Note: the PDK is modified. The flow below ran on ASAP7 with modified .lib files, in which the cells' delays, pin capacitances and power were randomly rescaled. The results are therefore not those of the original ASAP7. The other PDK files (.lef, .gds, wire RC) are unchanged.

**config.mk**
```make
export PLATFORM = asap7
export DESIGN_NAME = uart_core_param
export DESIGN_NICKNAME = d
export VERILOG_FILES = /design/src/rtl/uart_pkg.sv /design/src/rtl/uart_fifo.sv /design/src/rtl/uart_core_param.sv
export SDC_FILE = /design/constraint.sdc
export NUM_CORES = 1
export LEC_CHECK = 0
export ABC_AREA = 1
export BC_NLDM_LIB_FILES = /design/modified/asap7sc7p5t_AO_RVT_FF_nldm_211120.lib /design/modified/asap7sc7p5t_INVBUF_RVT_FF_nldm_220122.lib /design/modified/asap7sc7p5t_OA_RVT_FF_nldm_211120.lib /design/modified/asap7sc7p5t_SIMPLE_RVT_FF_nldm_211120.lib /design/modified/asap7sc7p5t_SEQ_RVT_FF_nldm_220123.lib
export BUFFER_PORTS_ARGS = -buffer_cell BUFx2_ASAP7_75t_R
export CAP_MARGIN = 30
export CORE_ASPECT_RATIO = 0.5
export CORE_MARGIN = 1
export CORE_UTILIZATION = 30
export CORNER = BC
export DETAILED_ROUTE_END_ITERATION = 8
export PLACE_DENSITY = 0.55
export SYNTH_ARGS = -nofsm -noshare
export SYNTH_HDL_FRONTEND = slang
export SYNTH_SLANG_ARGS = --single-unit
```
**constraint.sdc**
```tcl
# times in ps, capacitances in fF
create_clock -name clk -period 410 [get_ports clk]
set_clock_uncertainty 5 [all_clocks]
set_input_delay 82 -clock clk [delete_from_list [all_inputs] [get_ports clk]]
set_output_delay 82 -clock clk [all_outputs]
set_load 5 [all_outputs]
```
**src/rtl/uart_pkg.sv**
```systemverilog
`default_nettype none
// +--------------------------------------------------------------------------+
// | Module   : uart_pkg                                                      |
// | Purpose  : Shared state codes, frame constants and helpers for the UART. |
// | Revision : 1.0  initial release                                          |
// +--------------------------------------------------------------------------+
package uart_pkg;

    localparam int unsigned c_ST_W       = 3;
    localparam logic [2:0]  c_ST_IDLE    = 3'd0;
    localparam logic [2:0]  c_ST_START   = 3'd1;
    localparam logic [2:0]  c_ST_DATA    = 3'd2;
    localparam logic [2:0]  c_ST_PARITY  = 3'd3;
    localparam logic [2:0]  c_ST_STOP    = 3'd4;

    localparam int unsigned c_DBITS_BASE = 5;
    localparam int unsigned c_DATA_W     = 8;
    localparam int unsigned c_DIV_W_DEF  = 16;

    // Keeps only the low 5+dbits bits of a byte.
    function automatic logic [7:0] data_mask(input logic [1:0] dbits);
        data_mask = 8'hFF >> (2'd3 - dbits);
    endfunction

    // Index of the final data bit of a frame.
    function automatic logic [2:0] last_bit(input logic [1:0] dbits);
        last_bit = 3'(c_DBITS_BASE - 1) + {1'b0, dbits};
    endfunction

endpackage
`default_nettype wire

```
**src/rtl/uart_fifo.sv**
```systemverilog
`default_nettype none
// +--------------------------------------------------------------------------+
// | Module   : uart_fifo                                                     |
// | Purpose  : Power-of-two FIFO with first-word fall-through head output.   |
// | Revision : 1.0  initial release                                          |
// +--------------------------------------------------------------------------+
module uart_fifo #(
    parameter int WIDTH = 8,
    parameter int DEPTH = 16
) (
    input  logic             clk,
    input  logic             rst_n,
    input  logic             i_push,
    input  logic [WIDTH-1:0] i_push_data,
    input  logic             i_pop,
    output logic [WIDTH-1:0] o_head,
    output logic             o_empty,
    output logic             o_full
);

    localparam int            c_AW    = $clog2(DEPTH);
    localparam logic [c_AW:0] c_FULL  = (c_AW+1)'(DEPTH);

    logic [WIDTH-1:0] r_mem [DEPTH];
    logic [c_AW-1:0]  r_wr_ptr;
    logic [c_AW-1:0]  r_rd_ptr;
    logic [c_AW:0]    r_count;
    logic             w_do_push;
    logic             w_do_pop;

    assign o_empty   = (r_count == '0);
    assign o_full    = (r_count == c_FULL);
    assign w_do_pop  = i_pop && !o_empty;
    // A pop in the same cycle frees the slot the push needs.
    assign w_do_push = i_push && (!o_full || w_do_pop);
    assign o_head    = o_empty ? '0 : r_mem[r_rd_ptr];

    always_ff @(posedge clk or negedge rst_n) begin
        if (!rst_n) begin
            r_wr_ptr <= '0;
            r_rd_ptr <= '0;
            r_count  <= '0;
        end else begin
            if (w_do_push) r_wr_ptr <= r_wr_ptr + c_AW'(1);
            if (w_do_pop)  r_rd_ptr <= r_rd_ptr + c_AW'(1);
            if (w_do_push && !w_do_pop)      r_count <= r_count + (c_AW+1)'(1);
            else if (w_do_pop && !w_do_push) r_count <= r_count - (c_AW+1)'(1);
        end
    end

    always_ff @(posedge clk) begin
        if (w_do_push) r_mem[r_wr_ptr] <= i_push_data;
    end

endmodule
`default_nettype wire

```
**src/rtl/uart_core_param.sv**
```systemverilog
`default_nettype none
// +--------------------------------------------------------------------------+
// | Module   : uart_core_param                                               |
// | Purpose  : Full-duplex UART: baud tick, TX/RX framers, TX/RX FIFOs.      |
// | Revision : 1.0  initial release                                          |
// +--------------------------------------------------------------------------+
module uart_core_param
    import uart_pkg::*;
#(
    parameter int FIFO_DEPTH = 16,
    parameter int OVERSAMPLE = 16,
    parameter int DIV_W      = c_DIV_W_DEF
) (
    input  logic             clk,
    input  logic             rst_n,
    input  logic             en,
    input  logic [DIV_W-1:0] div,
    input  logic [1:0]       dbits,
    input  logic             par_en,
    input  logic             par_odd,
    input  logic             stop2,
    input  logic             txen,
    input  logic             rxen,
    output logic             tx,
    input  logic             rx,
    input  logic             write,
    input  logic [7:0]       wrdata,
    output logic             isfull,
    output logic             txbusy,
    input  logic             read,
    output logic [7:0]       rddata,
    output logic             datardy,
    output logic             perr,
    output logic             ferr,
    output logic             overrun,
    input  logic             errclr
);

    localparam int              c_OS_W    = $clog2(OVERSAMPLE);
    localparam logic [c_OS_W-1:0] c_OS_LAST = c_OS_W'(OVERSAMPLE - 1);
    localparam logic [c_OS_W-1:0] c_OS_HALF = c_OS_W'(OVERSAMPLE/2 - 1);
    localparam logic [c_OS_W-1:0] c_OS_ONE  = c_OS_W'(1);

    // ---------------- baud tick ----------------
    logic [DIV_W-1:0] r_tick_cnt;
    logic [DIV_W-1:0] r_div_cur;
    logic             w_tick;

    assign w_tick = en && (r_tick_cnt == r_div_cur);

    // The divisor is only reloaded at a wrap so a period is never cut short.
    always_ff @(posedge clk or negedge rst_n) begin
        if (!rst_n) begin
            r_tick_cnt <= '0;
            r_div_cur  <= '0;
        end else if (!en || w_tick) begin
            r_tick_cnt <= '0;
            r_div_cur  <= div;
        end else begin
            r_tick_cnt <= r_tick_cnt + DIV_W'(1);
        end
    end

    // ---------------- FIFOs ----------------
    logic       w_tx_empty;
    logic       w_tx_full;
    logic [7:0] w_tx_head;
    logic       w_tx_launch;
    logic       w_rx_empty;
    logic       w_rx_full;
    logic       w_rx_store;
    logic [7:0] r_rx_data;

    uart_fifo #(.WIDTH(c_DATA_W), .DEPTH(FIFO_DEPTH)) u_tx_fifo (
        .clk         (clk),
        .rst_n       (rst_n),
        .i_push      (write),
        .i_push_data (wrdata),
        .i_pop       (w_tx_launch),
        .o_head      (w_tx_head),
        .o_empty     (w_tx_empty),
        .o_full      (w_tx_full)
    );

    uart_fifo #(.WIDTH(c_DATA_W), .DEPTH(FIFO_DEPTH)) u_rx_fifo (
        .clk         (clk),
        .rst_n       (rst_n),
        .i_push      (w_rx_store),
        .i_push_data (r_rx_data),
        .i_pop       (read),
        .o_head      (rddata),
        .o_empty     (w_rx_empty),
        .o_full      (w_rx_full)
    );

    assign isfull  = w_tx_full;
    assign datardy = !w_rx_empty;

    // ---------------- TX framer ----------------
    logic [c_ST_W-1:0] r_tx_state;
    logic [c_OS_W-1:0] r_tx_os;
    logic [2:0]        r_tx_bit;
    logic [2:0]        r_tx_last;
    logic [7:0]        r_tx_shift;
    logic              r_tx_par;
    logic              r_tx_paren;
    logic              r_tx_stop2;
    logic              r_tx_stop_more;
    logic              r_tx;
    logic              w_tx_bit_end;

    assign w_tx_bit_end = w_tick && (r_tx_os == c_OS_LAST);
    // A new frame may start from IDLE or straight out of the final stop bit.
    assign w_tx_launch  = w_tick && txen && !w_tx_empty &&
                          ((r_tx_state == c_ST_IDLE) ||
                           ((r_tx_state == c_ST_STOP) && w_tx_bit_end && !r_tx_stop_more));
    assign tx     = r_tx;
    assign txbusy = (r_tx_state != c_ST_IDLE) || !w_tx_empty;

    always_ff @(posedge clk or negedge rst_n) begin
        if (!rst_n) begin
            r_tx_state     <= c_ST_IDLE;
            r_tx_os        <= '0;
            r_tx_bit       <= '0;
            r_tx_last      <= '0;
            r_tx_shift     <= '0;
            r_tx_par       <= 1'b0;
            r_tx_paren     <= 1'b0;
            r_tx_stop2     <= 1'b0;
            r_tx_stop_more <= 1'b0;
            r_tx           <= 1'b1;
        end else if (!en) begin
            r_tx_state     <= c_ST_IDLE;
            r_tx_os        <= '0;
            r_tx_stop_more <= 1'b0;
            r_tx           <= 1'b1;
        end else if (w_tx_launch) begin
            r_tx_state <= c_ST_START;
            r_tx_os    <= '0;
            r_tx       <= 1'b0;
            r_tx_shift <= w_tx_head & data_mask(dbits);
            r_tx_par   <= (^(w_tx_head & data_mask(dbits))) ^ par_odd;
            r_tx_last  <= last_bit(dbits);
            r_tx_paren <= par_en;
            r_tx_stop2 <= stop2;
        end else if (w_tick && (r_tx_state != c_ST_IDLE)) begin
            if (!w_tx_bit_end) begin
                r_tx_os <= r_tx_os + c_OS_ONE;
            end else begin
                r_tx_os <= '0;
                case (r_tx_state)
                    c_ST_START: begin
                        r_tx_state <= c_ST_DATA;
                        r_tx_bit   <= '0;
                        r_tx       <= r_tx_shift[0];
                    end
                    c_ST_DATA: begin
                        if (r_tx_bit == r_tx_last) begin
                            if (r_tx_paren) begin
                                r_tx_state <= c_ST_PARITY;
                                r_tx       <= r_tx_par;
                            end else begin
                                r_tx_state     <= c_ST_STOP;
                                r_tx           <= 1'b1;
                                r_tx_stop_more <= r_tx_stop2;
                            end
                        end else begin
                            r_tx_bit   <= r_tx_bit + 3'd1;
                            r_tx_shift <= r_tx_shift >> 1;
                            r_tx       <= r_tx_shift[1];
                        end
                    end
                    c_ST_PARITY: begin
                        r_tx_state     <= c_ST_STOP;
                        r_tx           <= 1'b1;
                        r_tx_stop_more <= r_tx_stop2;
                    end
                    c_ST_STOP: begin
                        if (r_tx_stop_more) r_tx_stop_more <= 1'b0;
                        else                r_tx_state     <= c_ST_IDLE;
                    end
                    default: r_tx_state <= c_ST_IDLE;
                endcase
            end
        end
    end

    // ---------------- RX framer ----------------
    logic              r_rx_s1;
    logic              r_rx_s2;
    logic              r_rx_s3;
    logic [c_ST_W-1:0] r_rx_state;
    logic [c_OS_W-1:0] r_rx_os;
    logic [2:0]        r_rx_bit;
    logic [2:0]        r_rx_last;
    logic              r_rx_paren;
    logic              r_rx_odd;
    logic              r_perr;
    logic              r_ferr;
    logic              r_overrun;
    logic              w_rx_live;
    logic              w_rx_sample;
    logic              w_perr_set;
    logic              w_ferr_set;
    logic              w_ovr_set;

    assign w_rx_live   = en && rxen;
    // Start is resampled half a bit in; every later bit one full bit apart.
    assign w_rx_sample = w_tick && (r_rx_os == ((r_rx_state == c_ST_START) ? c_OS_HALF : c_OS_LAST));
    assign w_rx_store  = w_rx_live && w_rx_sample && (r_rx_state == c_ST_STOP);
    assign w_ferr_set  = w_rx_store && !r_rx_s2;
    assign w_perr_set  = w_rx_live && w_rx_sample && (r_rx_state == c_ST_PARITY) &&
                         (((^r_rx_data) ^ r_rx_s2) != r_rx_odd);
    assign w_ovr_set   = w_rx_store && w_rx_full && !(read && !w_rx_empty);

    assign perr    = r_perr;
    assign ferr    = r_ferr;
    assign overrun = r_overrun;

    always_ff @(posedge clk or negedge rst_n) begin
        if (!rst_n) begin
            r_rx_s1   <= 1'b1;
            r_rx_s2   <= 1'b1;
            r_rx_s3   <= 1'b1;
            r_perr    <= 1'b0;
            r_ferr    <= 1'b0;
            r_overrun <= 1'b0;
        end else begin
            r_rx_s1   <= rx;
            r_rx_s2   <= r_rx_s1;
            r_rx_s3   <= r_rx_s2;
            r_perr    <= w_perr_set | (r_perr    & ~errclr);
            r_ferr    <= w_ferr_set | (r_ferr    & ~errclr);
            r_overrun <= w_ovr_set  | (r_overrun & ~errclr);
        end
    end

    always_ff @(posedge clk or negedge rst_n) begin
        if (!rst_n) begin
            r_rx_state <= c_ST_IDLE;
            r_rx_os    <= '0;
            r_rx_bit   <= '0;
            r_rx_last  <= '0;
            r_rx_paren <= 1'b0;
            r_rx_odd   <= 1'b0;
            r_rx_data  <= '0;
        end else if (!w_rx_live) begin
            r_rx_state <= c_ST_IDLE;
            r_rx_os    <= '0;
        end else if (r_rx_state == c_ST_IDLE) begin
            if (r_rx_s3 && !r_rx_s2) begin
                r_rx_state <= c_ST_START;
                r_rx_os    <= '0;
                r_rx_data  <= '0;
                r_rx_last  <= last_bit(dbits);
                r_rx_paren <= par_en;
                r_rx_odd   <= par_odd;
            end
        end else if (w_tick) begin
            if (!w_rx_sample) begin
                r_rx_os <= r_rx_os + c_OS_ONE;
            end else begin
                r_rx_os <= '0;
                case (r_rx_state)
                    c_ST_START: begin
                        r_rx_state <= r_rx_s2 ? c_ST_IDLE : c_ST_DATA;
                        r_rx_bit   <= '0;
                    end
                    c_ST_DATA: begin
                        r_rx_data[r_rx_bit] <= r_rx_s2;
                        if (r_rx_bit == r_rx_last)
                            r_rx_state <= r_rx_paren ? c_ST_PARITY : c_ST_STOP;
                        else
                            r_rx_bit <= r_rx_bit + 3'd1;
                    end
                    c_ST_PARITY: r_rx_state <= c_ST_STOP;
                    default:     r_rx_state <= c_ST_IDLE;
                endcase
            end
        end
    end

endmodule
`default_nettype wire

```
**asap7_excerpts/config.mk**
```make
# Excerpt of asap7/config.mk
# The design's config.mk overrides what is set with ?=.
export DONT_USE_CELLS          = *x1p*_ASAP7* *xp*_ASAP7*
export DONT_USE_CELLS          += SDF* ICG*
export IO_PLACER_H             ?= M4
export IO_PLACER_V             ?= M5
export MIN_ROUTING_LAYER       ?= M2
export MIN_CLK_ROUTING_LAYER   ?= M4
export MAX_ROUTING_LAYER       ?= M7
```
**asap7_excerpts/tech.lef**
```lef
# Excerpt of asap7/lef/asap7_tech_1x_201209.lef
LAYER M1
  TYPE ROUTING ;
  DIRECTION VERTICAL ;
  PITCH 0.036 ;
  WIDTH 0.018 ;
END M1
LAYER M2
  TYPE ROUTING ;
  DIRECTION HORIZONTAL ;
  WIDTH 0.018 ;
  PITCH 0.045 0.036 ;
END M2
LAYER M3
  TYPE ROUTING ;
  DIRECTION VERTICAL ;
  PITCH 0.036 ;
  WIDTH 0.018 ;
END M3
LAYER M4
  TYPE ROUTING ;
  DIRECTION HORIZONTAL ;
  PITCH 0.048 ;
  WIDTH 0.024 ;
END M4
LAYER M5
  TYPE ROUTING ;
  DIRECTION VERTICAL ;
  PITCH 0.048 ;
  WIDTH 0.024 ;
END M5
LAYER M6
  TYPE ROUTING ;
  DIRECTION HORIZONTAL ;
  PITCH 0.064 ;
  WIDTH 0.032 ;
END M6
LAYER M7
  TYPE ROUTING ;
  DIRECTION VERTICAL ;
  PITCH 0.064 ;
  WIDTH 0.032 ;
  TYPE ROUTING ;
  DIRECTION VERTICAL ;
END M7
# Excerpt of asap7/lef/asap7sc7p5t_28_R_1x_220121a.lef
SITE asap7sc7p5t
  CLASS CORE ;
  SIZE 0.054 BY 0.270 ;
END asap7sc7p5t
```
**asap7_excerpts/setRC.tcl**
```tcl
# Excerpt of asap7/setRC.tcl
# Resistance in kohm and capacitance in fF, per um of wire. Final timing uses extracted values instead.
set_layer_rc -layer M2 -resistance 4.62311E-02 -capacitance 1.84542E-01
set_layer_rc -layer M3 -resistance 3.63251E-02 -capacitance 1.53955E-01
set_layer_rc -layer M4 -resistance 2.03083E-02 -capacitance 1.89434E-01
set_layer_rc -layer M5 -resistance 1.93005E-02 -capacitance 1.71593E-01
set_layer_rc -layer M6 -resistance 1.18619E-02 -capacitance 1.76146E-01
set_layer_rc -layer M7 -resistance 1.25311E-02 -capacitance 1.47030E-01
set_wire_rc -signal -resistance 3.23151E-02 -capacitance 1.73323E-01
set_wire_rc -clock -resistance 5.13971E-02 -capacitance 1.44549E-01
```
**asap7_excerpts/modified/cells.lib**
```liberty
/* Modified .lib (not the original ASAP7 values) */
/* An excerpt, not the whole library; the values are the modified ones that the flow read. Cells:
   for some kinds of gate, the type with the most total area after synthesis (run 1). Some cells of
   the worst setup path after layout (run 1) are included. Some of that path's arcs have their delay
   table, with only the index points near the path's slews and loads. The other tables are samples,
   cut to their first index points. Units and nominal conditions, the same in each file, are given
   once. Other cells, attributes and tables are omitted. */
/* /design/modified/asap7sc7p5t_AO_RVT_FF_nldm_211120.lib (modified) */
library (asap7sc7p5t_AO_RVT_FF_nldm_211120) {
  delay_model : table_lookup;
  capacitive_load_unit (1,ff);
  leakage_power_unit : "1pW";
  time_unit : "1ps";
  voltage_unit : "1V";
  input_threshold_pct_fall : 50;
  input_threshold_pct_rise : 50;
  nom_voltage : 0.77;
  output_threshold_pct_fall : 50;
  output_threshold_pct_rise : 50;
  slew_lower_threshold_pct_fall : 10;
  slew_lower_threshold_pct_rise : 10;
  slew_upper_threshold_pct_fall : 90;
  slew_upper_threshold_pct_rise : 90;
  lu_table_template (delay_template_7x7_x1) {
    variable_1 : input_net_transition;
    variable_2 : total_output_net_capacitance;
  }
  cell (AO21x1_ASAP7_75t_R) {
    area : 0.08748;
    leakage_power () {
      value : 117.282;
    }
    pin (Y) {
      direction : output;
      function : "(A1 * A2) + (B)";
    }
    pin (A1) {
      direction : input;
      capacitance : 0.582808;
    }
    pin (A2) {
      direction : input;
      capacitance : 0.596123;
    }
    pin (B) {
      direction : input;
      capacitance : 0.596395;
    }
  }
  cell (AOI21x1_ASAP7_75t_R) {
    area : 0.11664;
    pin (Y) {
      direction : output;
      function : "(!A1 * !B) + (!A2 * !B)";
      timing () {
        related_pin : "A1";
        timing_sense : negative_unate;
        timing_type : combinational;
        cell_fall (delay_template_7x7_x1) {
          index_1 ("10, 20, 40");
          index_2 ("0.72, 1.44");
          values ( \
            "8.15164, 9.80358", \
            "10.1711, 12.3778", \
            "12.7171, 15.6194" \
          );
        }
      }
    }
    pin (A1) {
      direction : input;
      capacitance : 1.1654;
    }
    pin (A2) {
      direction : input;
      capacitance : 1.02438;
    }
    pin (B) {
      direction : input;
      capacitance : 1.16712;
    }
  }
}
/* /design/modified/asap7sc7p5t_INVBUF_RVT_FF_nldm_220122.lib (modified) */
library (asap7sc7p5t_INVBUF_RVT_FF_nldm_211120) {
  lu_table_template (delay_template_7x7_x1) {
    variable_1 : input_net_transition;
    variable_2 : total_output_net_capacitance;
  }
  cell (BUFx2_ASAP7_75t_R) {
    area : 0.0729;
    leakage_power () {
      value : 143.515;
    }
    pin (Y) {
      direction : output;
      function : "A";
      timing () {
        related_pin : "A";
        timing_sense : positive_unate;
        timing_type : combinational;
        cell_fall (delay_template_7x7_x1) {
          index_1 ("10, 20");
          index_2 ("2.88, 5.76, 11.52");
          values ( \
            "12.0716, 14.7219, 19.5798", \
            "14.2656, 16.9178, 21.7462" \
          );
        }
      }
    }
    pin (A) {
      direction : input;
      capacitance : 0.68668;
    }
  }
  cell (INVx1_ASAP7_75t_R) {
    area : 0.04374;
    leakage_power () {
      value : 60.0138;
    }
    pin (Y) {
      direction : output;
      function : "!A";
      timing () {
        related_pin : "A";
        timing_sense : negative_unate;
        timing_type : combinational;
        cell_rise (delay_template_7x7_x1) {
          index_1 ("20, 40, 80");
          index_2 ("23.04, 46.08");
          values ( \
            "39.8769, 74.8531", \
            "44.1045, 78.8858", \
            "52.1777, 86.9339" \
          );
        }
      }
    }
    pin (A) {
      direction : input;
      capacitance : 0.731576;
    }
  }
}
/* /design/modified/asap7sc7p5t_OA_RVT_FF_nldm_211120.lib (modified) */
library (asap7sc7p5t_OA_RVT_FF_nldm_211120) {
  lu_table_template (delay_template_7x7_x1) {
    variable_1 : input_net_transition;
    variable_2 : total_output_net_capacitance;
  }
  power_lut_template (power_template_7x7_x1) {
    variable_1 : input_transition_time;
    variable_2 : total_output_net_capacitance;
  }
  cell (OAI21x1_ASAP7_75t_R) {
    area : 0.11664;
    leakage_power () {
      value : 161.171;
    }
    pin (Y) {
      direction : output;
      function : "(!A1 * !A2) + (!B)";
      timing () {
        related_pin : "A1";
        timing_sense : negative_unate;
        timing_type : combinational;
        cell_rise (delay_template_7x7_x1) {
          index_1 ("5, 10");
          index_2 ("0.72, 1.44");
          values ( \
            "5.79432, 7.25043", \
            "6.93844, 8.3717" \
          );
        }
      }
      internal_power () {
        related_pin : "B";
        when : "(!A1 * A2)";
        rise_power (power_template_7x7_x1) {
          index_1 ("5, 10");
          index_2 ("0.72, 1.44, 2.88");
          values ( \
            "0.372115, 0.37931, 0.389317", \
            "0.363494, 0.367836, 0.37701" \
          );
        }
      }
    }
    pin (A1) {
      direction : input;
      capacitance : 1.14007;
    }
    pin (A2) {
      direction : input;
      capacitance : 0.992606;
    }
    pin (B) {
      direction : input;
      capacitance : 1.26858;
    }
  }
}
/* /design/modified/asap7sc7p5t_SIMPLE_RVT_FF_nldm_211120.lib (modified) */
library (asap7sc7p5t_SIMPLE_RVT_FF_nldm_250407) {
  lu_table_template (delay_template_7x7) {
    variable_1 : input_net_transition;
    variable_2 : total_output_net_capacitance;
  }
  power_lut_template (power_template_7x7) {
    variable_1 : input_transition_time;
    variable_2 : total_output_net_capacitance;
  }
  cell (AND3x1_ASAP7_75t_R) {
    area : 0.08748;
    cell_leakage_power : 140.571;
    leakage_power () {
      value : 140.571;
    }
    pin (Y) {
      direction : output;
      function : "(A * B * C)";
      timing () {
        related_pin : "A";
        timing_sense : positive_unate;
        timing_type : combinational;
        cell_rise (delay_template_7x7) {
          index_1 ("5, 10");
          index_2 ("0.72, 1.44, 2.88");
          values ( \
            "12.5068, 14.5395, 18.0104", \
            "13.5039, 15.5253, 18.9908" \
          );
        }
      }
    }
    pin (A) {
      direction : input;
      capacitance : 0.764387;
    }
    pin (B) {
      direction : input;
      capacitance : 0.716563;
    }
    pin (C) {
      direction : input;
      capacitance : 0.755138;
    }
  }
  cell (FAx1_ASAP7_75t_R) {
    area : 0.20412;
    cell_leakage_power : 295.223;
    leakage_power () {
      value : 295.223;
    }
    pin (CON) {
      direction : output;
      function : "(!A * !B) + (!A * !CI) + (!B * !CI)";
      timing () {
        related_pin : "A";
        timing_sense : negative_unate;
        timing_type : combinational;
        cell_rise (delay_template_7x7) {
          index_1 ("5, 10, 20");
          index_2 ("0.72, 1.44");
          values ( \
            "9.12997, 11.5869", \
            "10.0103, 12.4755", \
            "11.6206, 14.0856" \
          );
        }
      }
    }
    pin (SN) {
      direction : output;
      function : "(A * B * !CI) + (A * !B * CI) + (!A * B * CI) + (!A * !B * !CI)";
    }
    pin (A) {
      direction : input;
      capacitance : 2.04328;
    }
    pin (B) {
      direction : input;
      capacitance : 2.24198;
    }
    pin (CI) {
      direction : input;
      capacitance : 1.65129;
    }
  }
  cell (NAND2x1_ASAP7_75t_R) {
    area : 0.08748;
    cell_leakage_power : 108.804;
    leakage_power () {
      value : 108.804;
    }
    pin (Y) {
      direction : output;
      function : "(!A) + (!B)";
      timing () {
        related_pin : "A";
        timing_sense : negative_unate;
        timing_type : combinational;
        cell_rise (delay_template_7x7) {
          index_1 ("5, 10");
          index_2 ("0.72, 1.44");
          values ( \
            "5.50601, 6.92761", \
            "6.66973, 8.09982" \
          );
        }
      }
      internal_power () {
        related_pin : "B";
        rise_power (power_template_7x7) {
          index_1 ("5, 10");
          index_2 ("0.72, 1.44, 2.88");
          values ( \
            "0.196834, 0.215203, 0.232011", \
            "0.179524, 0.195461, 0.213999" \
          );
        }
      }
    }
    pin (A) {
      direction : input;
      capacitance : 1.30557;
    }
    pin (B) {
      direction : input;
      capacitance : 1.30747;
    }
  }
  cell (NOR2x1_ASAP7_75t_R) {
    area : 0.08748;
    cell_leakage_power : 95.8744;
    leakage_power () {
      value : 95.8744;
    }
    pin (Y) {
      direction : output;
      function : "(!A * !B)";
      timing () {
        related_pin : "A";
        timing_sense : negative_unate;
        timing_type : combinational;
        cell_rise (delay_template_7x7) {
          index_1 ("5, 10, 20");
          index_2 ("0.72, 1.44");
          values ( \
            "7.41358, 9.47765", \
            "8.74522, 10.8752", \
            "10.4608, 13.0003" \
          );
        }
      }
    }
    pin (A) {
      direction : input;
      capacitance : 1.26375;
    }
    pin (B) {
      direction : input;
      capacitance : 1.28086;
    }
  }
  cell (OR4x1_ASAP7_75t_R) {
    area : 0.10206;
    cell_leakage_power : 138.629;
    leakage_power () {
      value : 138.629;
    }
    pin (Y) {
      direction : output;
      function : "(A) + (B) + (C) + (D)";
      timing () {
        related_pin : "A";
        timing_sense : positive_unate;
        timing_type : combinational;
        cell_rise (delay_template_7x7) {
          index_1 ("5, 10, 20");
          index_2 ("0.72, 1.44, 2.88");
          values ( \
            "9.06219, 10.9333, 14.4424", \
            "10.357, 12.2304, 15.7497", \
            "12.1419, 14.0526, 17.6019" \
          );
        }
      }
    }
    pin (A) {
      direction : input;
      capacitance : 0.643791;
    }
    pin (B) {
      direction : input;
      capacitance : 0.601372;
    }
    pin (C) {
      direction : input;
      capacitance : 0.600087;
    }
    pin (D) {
      direction : input;
      capacitance : 0.617834;
    }
  }
  cell (TIEHIx1_ASAP7_75t_R) {
    area : 0.04374;
    cell_leakage_power : 1.93726;
    leakage_power () {
      value : 1.93726;
    }
    pin (H) {
      direction : output;
      function : "1";
    }
  }
  cell (XOR2x2_ASAP7_75t_R) {
    area : 0.16038;
    cell_leakage_power : 255.506;
    leakage_power () {
      value : 255.506;
    }
    pin (Y) {
      direction : output;
      function : "(A * !B) + (!A * B)";
      timing () {
        related_pin : "A";
        timing_sense : non_unate;
        timing_type : combinational;
        cell_rise (delay_template_7x7) {
          index_1 ("5, 10");
          index_2 ("1.44, 2.88, 5.76");
          values ( \
            "13.6131, 15.1367, 17.7302", \
            "14.4778, 16.0038, 18.5968" \
          );
        }
      }
    }
    pin (A) {
      direction : input;
      capacitance : 0.995826;
    }
    pin (B) {
      direction : input;
      capacitance : 1.08174;
    }
  }
}
/* /design/modified/asap7sc7p5t_SEQ_RVT_FF_nldm_220123.lib (modified) */
library (asap7sc7p5t_SEQ_RVT_FF_nldm_220123) {
  lu_table_template (delay_template_7x7) {
    variable_1 : input_net_transition;
    variable_2 : total_output_net_capacitance;
  }
  power_lut_template (passive_power_template_7x1) {
    variable_1 : input_transition_time;
  }
  cell (DFFASRHQNx1_ASAP7_75t_R) {
    area : 0.37908;
    pin (QN) {
      direction : output;
      function : "IQN";
      timing () {
        related_pin : "CLK";
        timing_sense : non_unate;
        timing_type : rising_edge;
        cell_fall (delay_template_7x7) {
          index_1 ("10, 20, 40");
          index_2 ("2.88, 5.76, 11.52");
          values ( \
            "43.948, 52.7117, 66.8487", \
            "46.5002, 55.2643, 69.3989", \
            "50.2654, 59.0366, 73.1798" \
          );
        }
      }
    }
    pin (CLK) {
      direction : input;
      capacitance : 0.432711;
    }
    pin (D) {
      direction : input;
      capacitance : 0.536149;
    }
    pin (RESETN) {
      direction : input;
      capacitance : 0.690502;
    }
    pin (SETN) {
      direction : input;
      capacitance : 1.00144;
    }
    ff (IQN,IQNN) {
      clear : "!SETN";
      clocked_on : "CLK";
      next_state : "!D";
      preset : "!RESETN";
    }
  }
  cell (DFFHQNx1_ASAP7_75t_R) {
    area : 0.2916;
    leakage_power () {
      value : 200.428;
    }
    pin (QN) {
      direction : output;
      function : "IQN";
    }
    pin (CLK) {
      direction : input;
      capacitance : 0.448929;
      internal_power () {
        when : "(!D * !QN)";
        fall_power (passive_power_template_7x1) {
          index_1 ("5, 10");
          values ( \
            "0.620447, 0.615439" \
          );
        }
      }
    }
    pin (D) {
      direction : input;
      capacitance : 0.534361;
    }
    ff (IQN,IQNN) {
      clocked_on : "CLK";
      next_state : "!D";
    }
  }
}
```
The following results are with the modified .lib, not the original.
Word-level counts from Yosys, hierarchy flattened --
Memories as Yosys holds them, arrays and structs flattened. Cells that the tools add are included.
Operators by class: add/sub/neg operators 15, order comparisons 2, equal/unequal tests 35, shift operators 1, mux-type cells 69, bitwise gates (word level) 12, reduce and logical (&&, ||, !) cells 71
Operators by type and width (number):
- two-way mux 8 bit | 12
- two-way mux 3 bit | 16
- two-way mux 4 bit | 10
- logical AND 1 bit | 27
- adder 4 x 1 -> 4 bit, second input constant | 6
- two-way mux 5 bit | 4
- nonzero test 2 bit | 10
- AND reduction 6 bit | 3
- two-way mux 1 bit | 17
- adder 16 x 1 -> 16 bit, second input constant | 1
- equality test 16 bit | 1
- two-way mux 16 bit | 1
- XOR reduction 8 bit | 2
- equality test 3 x 2 -> 1 bit, second input constant | 4
- one-hot mux 3 bit (2 select lines) | 2
- one-hot mux 3 bit (4 select lines) | 1
- logical NOT 1 bit | 11
- adder 5 x 1 -> 5 bit, second input constant | 2
- equality test 5 bit, second input constant | 2
- logical NOT 5 bit | 2
- AND reduction 5 bit | 2
- subtractor 5 x 1 -> 5 bit, second input constant | 2
- != test 3 x 1 -> 1 bit, second input constant | 3
- one-hot mux 3 bit (3 select lines) | 1
- other kinds (35) | 63
Storage, ports and cells: bits in registers 113, bits in writable memories 256, bits of input ports 38, output and inout port bits 15, logic and storage cells 238, memories 2
Memory list:
- u_rx_fifo.r_mem | words 16, width 8, read ports 1, clocked after memory_dff 0, wr ports 1, line uart_fifo.sv:24 | logic [WIDTH-1:0] r_mem [DEPTH];
- u_tx_fifo.r_mem | words 16, width 8, read ports 1, clocked after memory_dff 0, wr ports 1, line uart_fifo.sv:24

Depth between registers and ports, before layout --
Gate-level depths: netlist (run 1).
depth after elaboration 14, mapped depth 19, mapped depth without buffers 18

Modules after synthesis --
From an unflattened synthesis (run 1), not the netlist that was laid out.
Unflattened totals: cell total of the unflattened synthesis 2174, area, all modules 288.611 um2
By module, submodules not included:
- uart_fifo at u_tx_fifo | instances 1, cells each 788, area each 104.641 um2, seq. area each 42.253 um2
- uart_fifo at u_rx_fifo | instances 1, cells each 793, area each 104.101 um2, seq. area each 42.253 um2
- uart_core_param | instances 1, cells each 593, area each 79.869 um2, seq. area each 32.980 um2

Worst setup path before layout (run 1) --
Ideal clock, no wire load.
kind input -> register, start point input port en, end point register u_rx_fifo.r_count[2], setup time 13.4 ps, arrival time 242.8 ps, required time 391.6 ps, slack 148.8 ps, stages 11, buffers on the path 0, cells stage by stage NAND2x1 -> INVx1 -> AND4x1 -> AND3x1 -> AND2x2 -> NAND2x1 -> FAx1 -> INVx1 -> FAx1 -> NOR2x1 -> AO21x1
Between the ends: longest elaborated chain between the ends 8, elaborated cells on any way between the ends 11, classes of those cells mux (1); reduce/logical (10)
Ends and longest elaborated chain:
- start: declaration | line uart_core_param.sv:16 | input logic en,
- logical AND 1 bit | line uart_core_param.sv:49 | assign w_tick = en && (r_tick_cnt == r_div_cur);
- logical AND 1 bit | line uart_core_param.sv:209 | assign w_rx_sample = w_tick && (r_rx_os == ((r_rx_state == c_ST_START) ? c_OS_HALF : c_OS_LAST));
- logical AND 1 bit * (2 in a row) | line uart_core_param.sv:210 | assign w_rx_store = w_rx_live && w_rx_sample && (r_rx_state == c_ST_STOP);
- logical AND 1 bit * | line uart_fifo.sv:35 | assign w_do_push = i_push && (!o_full || w_do_pop);
- logical NOT 1 bit | line uart_fifo.sv:47 | else if (w_do_pop && !w_do_push) r_count <= r_count - (c_AW+1)'(1);
- logical AND 1 bit | line uart_fifo.sv:47
- nonzero test 2 bit (no source line)
- end signal: assignment | line uart_fifo.sv:46 | if (w_do_push && !w_do_pop) r_count <= r_count + (c_AW+1)'(1);
- end signal: assignment | line uart_fifo.sv:47
- end: declaration | line uart_fifo.sv:27 | logic [c_AW:0] r_count;
Mark *: on every way between the ends. The rest lies on a longest branch, timed or not. A chain may end at the register's enable or synchronous reset.

Worst setup path after layout (run 1) --
start point register u_rx_fifo.r_rd_ptr[0], end point output port rddata[5]
Between the ends: longest elaborated chain between the ends 2
Ends and longest elaborated chain:
- start: declaration | line uart_fifo.sv:26 | logic [c_AW-1:0] r_rd_ptr;
- start signal: assignment | line uart_fifo.sv:45 | if (w_do_pop) r_rd_ptr <= r_rd_ptr + c_AW'(1);
- memory (16 x 8 bit)
- two-way mux 8 bit | line uart_fifo.sv:36 | assign o_head = o_empty ? '0 : r_mem[r_rd_ptr];
- end: declaration | line uart_core_param.sv:31 | output logic [7:0] rddata,
Every way passes these cells.

The excerpt's cells in the synthesized netlist (run 1) --
Cells by type:
- DFFHQNx1 | number 256, area 74.650 um2
- DFFASRHQNx1 | number 113, area 42.836 um2
- NAND2x1 | number 447, area 39.104 um2
- OAI21x1 | number 323, area 37.675 um2
- INVx1 | number 471, area 20.602 um2
- AO21x1 | number 209, area 18.283 um2
- XOR2x2 | number 44, area 7.057 um2
- BUFx2 | number 91, area 6.634 um2
- NOR2x1 | number 37, area 3.237 um2
- OR4x1 | number 29, area 2.960 um2
- AND3x1 | number 20, area 1.750 um2
- AOI21x1 | number 11, area 1.283 um2
- FAx1 | number 3, area 0.612 um2
- TIEHIx1 | number 1, area 0.044 um2
- other types (28) | number 251, area 33.592 um2
- all cells | number 2306, area 290.317 um2

Cell delays on the worst setup path of the routed design (run 1) --
With extracted wires. A load is pins plus wire; the timer also models wire resistance, so a delay can differ from the table's value at that load.
Launch: kind register -> output, launch clock arrival 45.7 ps
Arcs:
- DFFASRHQNx1 | arc CLK to QN, edge in and out rise to fall, wire delay to the input 0.0 ps, slew at the input 13.5 ps, fanout 12, load 10.20 fF, cell delay 64.1 ps
- INVx1 | arc A to Y, edge in and out fall to rise, wire delay to the input 0.7 ps, slew at the input 59.2 ps, fanout 30, load 25.76 fF, cell delay 46.7 ps
- AO21x1 | arc A2 to Y, edge in and out rise to rise, wire delay to the input 14.9 ps, slew at the input 108.2 ps, fanout 1, load 1.83 fF, cell delay 28.9 ps
- AO221x1 | arc A1 to Y, edge in and out rise to rise, wire delay to the input 0.5 ps, slew at the input 16.8 ps, fanout 1, load 2.04 fF, cell delay 29.2 ps
- AOI21x1 | arc A1 to Y, edge in and out rise to fall, wire delay to the input 0.4 ps, slew at the input 18.7 ps, fanout 1, load 1.22 fF, cell delay 11.3 ps
- BUFx2 | arc A to Y, edge in and out fall to fall, wire delay to the input 0.2 ps, slew at the input 16.4 ps, fanout 1, load 5.32 fF, cell delay 15.2 ps
End of the path: arrival time 258.8 ps, required time 323.0 ps, slack 64.2 ps

The following results are with the modified .lib, not the original.
==> flow_summary.ini, run 1 <==
[logic_synthesis]
ys_seq_area_frac = 0.405
async_flop_share = 0.306
syn_inst = 2306
ys_seq_elements = 369
yosysUniqueCellTypes = 42
synthSimpleGateAreaFrac = 0.194
ys_warn_count = 1
synthAdderAreaFrac = 0.00301
syn_avg_cell_area_um2 = 0.126
synth-xor-area-share = 0.0372
yosys-top-cells-area = DFFHQNx1, DFFASRHQNx1, NAND2x1
synth_flop_cell = DFFHQNx1
synth_top_cell_area_share = 0.257
synth_largest_area_cell = DFFHQNx1
synth_compound_area_frac = 0.250
synth_comb_area_leader = compound AO/OA/AOI/OAI gates
syn_area_um2 = 290

[job]
drv_cap = 0

[final_layout]
syn_to_final_growth_pct = 4.96
final_cell_mix = INVx1, NAND2x1, OAI21x1, DFFHQNx1, AO21x1
drive_above_1_share = 0.100
antenna_cells = 0
utilization = 0.317
final_common_cell = INVx1
num-nets-final = 2413

[critical_path]
r2r_cells = 7
rr_startpoint = r_rx_state[0]
setup.worst_path.start_class = flop
cp.arrival_ps = 259
r2r_slack_ps = 121
crit_type = reg2out
r2r_end = r_rx_data[6]
end_kind = output pin
cp_max_fo = 30
required_ps = 323

[sta]
holdWs_ps = 24.2
hold_violations = 0
max_freq_ghz = 2.89
rsz0062_at_grt = no
period_needed_ps = 346
finalSetupTns_ps = 0
setup_violations = 0
slew-limit-headroom = 0.456
fin_crit_sh = 0.843
drv_slew = 0
worst_slew_pin_slew_ps = 174
fin_ws_ps = 64.2

[placement]
pre_cts_ws_ps = 91.5
numPortBuffers = 52
dpl.hpwl_um = 3750
place_congestion = 0.544

[route]
drt_wl_total_um = 5590
first_iter_violations = 422
routedLengthm2_um = 2550
wl_m4_um = 257
wire_per_inst_um = 2.16
first_pass_iters = 4
wl_m3_um = 2640
vias_per_cell = 6.93
ant_nets = 0
vias = 17903
drc = 0

[cts]
clk_path_buf_depth = 3
cts_tree = done
postCtsHoldBufs = 0
cts_resized = 0
cts.sinks = 369
h-tree-depth = 1
postCtsSetupRepairBufs = 0
cts_root_buf = BUFx16f
clk_pin_slew_worst_paths_ps = 15
clk_latency_ps = 48
numCtsBuffers = 17

[global_routing]
grt_pass1_vias = 16387
grt_use_total = 0.0604
grt_pass1_wl_um = 8720
grt_overflow = 0
grt_max_degree = 80

[power]
p_int_mw = 2.63
p_clk_frac = 0.214
p_sw_mw = 1.92
p_sw_frac = 0.422
powerDensity_nw_per_um2 = 14900
power_mw = 4.55
p_comb_frac = 0.384
seq_power_share = 0.402
ir_drop_v = 0.00487
leakage_nw = 266

[status]
status = complete, no violations

[worst_hold_path]
hold_end = r_rx_s2
whs_path_depth = 1
hold_path_startpoint = r_rx_s1
hold_path_class = reg2reg

[floorplanning]
start_util = 0.302
rows = 81
design.portCount = 53
die_w_um = 46.0
coreArea_um2 = 961
die_height_um = 24.0
die_area_um2 = 1100
-- cells by family after synthesis --
group	after synthesis
buffers and inverters	616
DFF	369
xor gates and xnor gates	66
AOI/OAI and AO/OA	646
other	1
adders and majority gates	5
and+or+nand+nor	603
-- power by group through the flow --
stage               Combinational (mW)  Clock, mW  Sequential, mW
floorplan                         1.66          0            1.74
global route                      1.86       1.02            1.86
CTS                               1.76      0.990            1.84
global placement                  1.74          0            1.87
finish                            1.75      0.973            1.83
detailed placement                1.75          0            1.87
-- per-layer routing --
| layer | share of wire | track usage |
|---|---|---|
| M4 | 0.046 | 0.0102 |
| M2 | 0.46 | 0.154 |
| M3 | 0.47 | 0.119 |
| M5 | 0.024 | 0.0105 |
| M6 | 0 | 0 |
| M7 | 0 | 0 |
-- worst max path at each step --
stage,from,endpoint,slack [ps],depth (start not counted)
2_1_floorplan,en,u_rx_fifo.r_count[2],149,11
3_3_place_gp,en,u_rx_fifo.r_mem[3][2],91,10
3_5_place_dp,en,u_rx_fifo.r_mem[3][2],92,10
4_1_cts,u_rx_fifo.r_rd_ptr[0],rddata[7],62,7
5_1_grt,u_rx_fifo.r_rd_ptr[0],rddata[2],54,5
6_report,u_rx_fifo.r_rd_ptr[0],rddata[5],64,5
-- final cells by class --
cell class,instances,area (um2)
fillers,4467,657
multi-input cells,1320,141
flip-flops and latches,369,117
inverters,481,21.2
clock buffers,21,7.79
repair buffers,70,6.18
well taps,203,5.92
tie cells,113,4.94
clock inverters,8,0.642
-- flip-flops by register name, indices dropped and copies added, names as in the netlist, 4 cells and up --
register	cells
u_tx_fifo.r_count	5
u_rx_fifo.r_mem	128
r_rx_os	4
r_tx_os	4
r_rx_data	8
r_tick_cnt	16
r_div_cur	16
u_tx_fifo.r_rd_ptr	4
u_rx_fifo.r_wr_ptr	4
u_rx_fifo.r_count	5
u_tx_fifo.r_wr_ptr	4
r_tx_shift	8
u_tx_fifo.r_mem	128
u_rx_fifo.r_rd_ptr	4
-- critical path, stage by stage, from the launching register on --
cell and delay, ps:
DFFASRHQNx1 64, INVx1 47, AO21x1 29, AO221x1 29
AOI21x1 11, BUFx2 15
-- synthesized netlist by cell type, types with 4 or more instances --
cell,number
AND3x1,20
OA21x2,16
XNOR2x2,7
NAND3x1,16
NAND2x2,24
AO32x1,4
BUFx3,30
NOR2x1,37
INVx2,7
AOI221x1,28
BUFx2,91
AO221x1,19
OR4x1,29
DFFASRHQNx1,113
OAI22x1,13
BUFx6f,5
BUFx4f,9
OR3x1,8
AOI21x1,11
INVx1,471
NAND2x1,447
OA211x2,20
AO21x1,209
AND2x2,8
OR5x1,4
DFFHQNx1,256
XNOR2x1,15
OAI21x1,323
XOR2x2,44
-- metrics by stage --
stage,area (um2),std cells
floorplan,295,2418
global placement,295,2553
detailed placement,296,2555
CTS,304,2584
global route,305,2585
finish,305,2585
Note: power is estimated with default switching activity, not from simulation.
==> run 2: changes to the inputs <==
Clock period 410 ps to 320 ps, I/O delays scaled along.
The following results are with the modified .lib, not the original.
==> flow_summary.ini, run 2 (synthesis results as in run 1) <==
[power]
p_int_mw = 3.39
seq_power_share = 0.381
powerDensity_nw_per_um2 = 19100
leakage_nw = 270
p_sw_mw = 2.46
ir_drop_v = 0.00665
p_comb_frac = 0.407
p_sw_frac = 0.421
p_clk_frac = 0.212

[cts]
clk_latency_ps = 51
cts_root_buf = BUFx16f
numCtsBuffers = 17
cts.sinks = 369
clk_pin_slew_worst_paths_ps = 14
cts_tree = done
h-tree-depth = 1
postCtsHoldBufs = 0
clk_path_buf_depth = 3

[floorplanning]
start_util = 0.302
die_height_um = 24.0
die_w_um = 46.0
coreArea_um2 = 961
die_area_um2 = 1100
design.portCount = 53
rows = 81

[sta]
setup_violations = 0
period_needed_ps = 299
rsz0062_at_grt = no
fin_ws_ps = 20.5
worst_slew_pin_slew_ps = 135
max_freq_ghz = 3.34
holdWs_ps = 12.4
slew-limit-headroom = 0.578
finalSetupTns_ps = 0
hold_violations = 0
drv_slew = 0
fin_crit_sh = 0.936

[critical_path]
cp_max_fo = 32
setup.worst_path.start_class = flop
cp.arrival_ps = 231
crit_type = reg2out
required_ps = 251
end_kind = output pin

[route]
drt_wl_total_um = 5620
vias_per_cell = 6.86
drc = 0
vias = 17942
first_iter_violations = 355
first_pass_iters = 4
ant_nets = 0
wire_per_inst_um = 2.15

[final_layout]
final_common_cell = INVx1
final_cell_mix = INVx1, NAND2x1, OAI21x1, DFFHQNx1, AO21x1
finalNonFillerCells = 2616
reg_top3 = u_rx_fifo.r_mem: 128 flops, u_tx_fifo.r_mem: 128 flops
syn_to_final_growth_pct = 5.76
antenna_cells = 0
drive_above_1_share = 0.112
final_area_um2 = 307
num-nets-final = 2444

[placement]
dp.cells = 2585
place_area_um2 = 298
pre_cts_ws_ps = 51.2
numPortBuffers = 52
place_congestion = 0.535
dpl.hpwl_um = 3790

[global_routing]
grt_overflow = 0
grt_pass1_wl_um = 8770
grt_max_degree = 80
grt_use_total = 0.0609
grt_pass1_vias = 16231

[status]
status = complete, no violations

[worst_hold_path]
hold_path_class = in2reg

[job]
drv_cap = 0
run 2: stage by stage:
| step | util | total power [mW] |
|---|---|---|
| after global routing | 0.319 | 6.09 |
| after global placement | 0.310 | 4.65 |
| after CTS | 0.319 | 5.91 |
| after detailed placement | 0.310 | 4.67 |
| final | 0.319 | 5.86 |
| after floorplan | - | 4.36 |
run 2: metal layers:
| metal | global-route usage | vias up | routed length, um |
|---|---|---|---|
| M5 | 0.00923 | 0 | 126 |
| M2 | 0.159 | 10063 | 2570 |
| M4 | 0.0100 | 77 | 277 |
| M3 | 0.118 | 535 | 2650 |
| M1 | - | 7267 | - |
| M6 | 0 | 0 | 0 |
| M7 | 0 | - | 0 |
run 2: repair_timing:
action	CTS	global route
endpoints found under the setup margin	0	2
resized for setup	0	0
endpoints found under the hold margin	0	0
setup buffers	0	2
run 2: area by class of cell:
class                      count  area [um2]
clock buffer                  22        7.80
clock inverter                 7       0.831
fill                        4393         654
inverter                     481        21.2
multi-input combinational   1320         141
sequential                   369         117
tap                          203        5.92
tie                          113        4.94
timing repair buffer         101        8.31
run 2: final timing paths:
path                       slack (ps)                   from  cells after the start                     end
setup / recovery                   21  u_rx_fifo.r_rd_ptr[0]                      7               rddata[0]
hold / removal                     12                     rx                      1                 r_rx_s1
setup reg to reg                   55             r_tx_os[0]                     18  u_tx_fifo.r_mem[14][5]
hold reg to reg                    21                r_rx_s1                      1                 r_rx_s2
max in group asynchronous         210                  rst_n                      2          r_tick_cnt[10]
min in group asynchronous          29                  rst_n                      1           r_rx_state[2]
run 2: worst max-delay path: stages, from the launching register on:
cell         delay [ps]
DFFASRHQNx1          49
NOR2x1               21
BUFx3                27
AO221x1              33
OAI21x1               7
AO21x1               16
AOI21x1              10
BUFx2                16
run 2: power by group through the flow:
stage / logic (mW) / clock network (mW) / registers (mW)
6_report: 2.38 / 1.24 / 2.23
5_1_grt: 2.53 / 1.31 / 2.25
4_1_cts: 2.40 / 1.27 / 2.24
3_5_place_dp: 2.39 / 0 / 2.28
3_3_place_gp: 2.37 / 0 / 2.28
2_1_floorplan: 2.13 / 0 / 2.23
==> run 3: changes to the inputs <==
Settings changed: CORE_ASPECT_RATIO 0.5 to 1.25, CORE_UTILIZATION 30 to 44, PLACE_DENSITY 0.55 to 0.7.
The following results are with the modified .lib, not the original.
==> flow_summary.ini, run 3 (synthesis results as in run 1) <==
[sta]
hold_violations = 0
slew-limit-headroom = 0.591
period_needed_ps = 310
drv_slew = 0
worst_slew_pin_slew_ps = 131
setup_violations = 0
fin_crit_sh = 0.970
fin_ws_ps = 9.66
finalSetupTns_ps = 0
holdWs_ps = 7.07
rsz0062_at_grt = no
max_freq_ghz = 3.22

[route]
vias = 17936
first_iter_violations = 302
wl_m3_um = 2730
first_pass_iters = 4
wl_m4_um = 330
drc = 0
ant_nets = 0
drt_wl_total_um = 5130
wire_per_inst_um = 1.96
routedLengthm2_um = 1990
vias_per_cell = 6.85

[critical_path]
cp_max_fo = 19
crit_type = reg2out
cp_slowest_cell = DFFASRHQNx1
startpoint = u_rx_fifo.r_rd_ptr[1]
end_kind = output pin
crit_chain = INVx1 > NAND2x1 > INVx1 > BUFx6f > AOI221x1 > AO221x1 > AOI21x1 > BUFx2
slowest_delay_ps = 49
setup.worst_path.start_class = flop
critPathTopFamily = buffers and inverters
rr_startpoint = r_tick_cnt[4]
required_ps = 251
path_buf_inv = 4
cp.arrival_ps = 241
crit_top_cell = INVx1

[floorplanning]
die_w_um = 25.0
design.portCount = 53
die_area_um2 = 767
die_height_um = 30.7
rows = 106
coreArea_um2 = 655
start_util = 0.443

[placement]
place_congestion = 0.554
pre_cts_ws_ps = 50.6
dpl.hpwl_um = 3630
numPortBuffers = 52
place_area_um2 = 298
dp.cells = 2589

[cts]
h-tree-depth = 1
clk_path_buf_depth = 3
numCtsBuffers = 17
clk_latency_ps = 49
postCtsSetupRepairBufs = 0
postCtsHoldBufs = 0
cts_root_buf = BUFx8
cts_tree = done
cts_resized = 0
cts.sinks = 369
clk_pin_slew_worst_paths_ps = 14

[global_routing]
grt_overflow = 0
grt_max_degree = 80
grt_use_total = 0.0808
grt_pass1_vias = 16763
grt_pass1_wl_um = 8290

[final_layout]
drive_above_1_share = 0.109
antenna_cells = 0
final_common_cell = INVx1
syn_to_final_growth_pct = 4.98
final_area_um2 = 305
finalNonFillerCells = 2618
reg_top3 = u_rx_fifo.r_mem: 128 flops, u_tx_fifo.r_mem: 128 flops
utilization = 0.465
num-nets-final = 2437
final_cell_mix = INVx1, NAND2x1, OAI21x1, DFFHQNx1, AO21x1

[worst_hold_path]
hold_path_class = in2reg
hold_path_startpoint = rx

[power]
ir_drop_v = 0.00717
powerDensity_nw_per_um2 = 18500
leakage_nw = 266
power_mw = 5.63

[status]
status = complete, no violations

[job]
drv_cap = 0
==> run 3: layer usage <==
metal  up-vias  GRT usage  part of all wire
M6           0          0                 0
M5           0    0.00997             0.014
M7           -          0                 0
M4          62    0.00925             0.064
M2        9970      0.188              0.39
M1        7255          -                 -
M3         649      0.182              0.53
==> run 3: worst paths after layout <==
kind | slack [ps] | depth (start not counted) | end
worst max-delay path | 10 | 8 | rddata[0]
worst max register to register | 48 | 11 | r_tx_stop_more
worst min register to register | 22 | 1 | r_rx_s2
max in group asynchronous | 212 | 2 | u_tx_fifo.r_wr_ptr[3]
worst min-delay path | 7 | 1 | r_rx_s1
min in group asynchronous | 29 | 1 | r_div_cur[14]
==> run 3: report_power, final <==
group | total (mW) | switching [mW] | internal, mW | leakage [nW]
sequential | 2.23 | 0.277 | 1.96 | 72.3
combinational | 2.36 | 1.59 | 0.771 | 183
clock | 1.04 | 0.552 | 0.485 | 10.4
total | 5.63 | 2.42 | 3.21 | 266
==> run 3: cell type report <==
| type | instances | area, um2 |
|---|---|---|
| fillers | 3206 | 351 |
| tie cells | 113 | 4.94 |
| flip-flops and latches | 369 | 117 |
| inverters | 481 | 21.2 |
| well taps | 212 | 6.18 |
| clock buffers | 28 | 6.36 |
| clock inverters | 1 | 0.350 |
| repair buffers | 94 | 7.70 |
| multi-input cells | 1320 | 141 |
==> run 3: worst register-to-register path, delay by kind of cell (launching register included) <==
kind / cells / stage delay, ps
AND/OR/NAND/NOR: 8 / 139
XOR/XNOR: 1 / 12
flip-flops: 1 / 50
buffers and inverters: 2 / 51
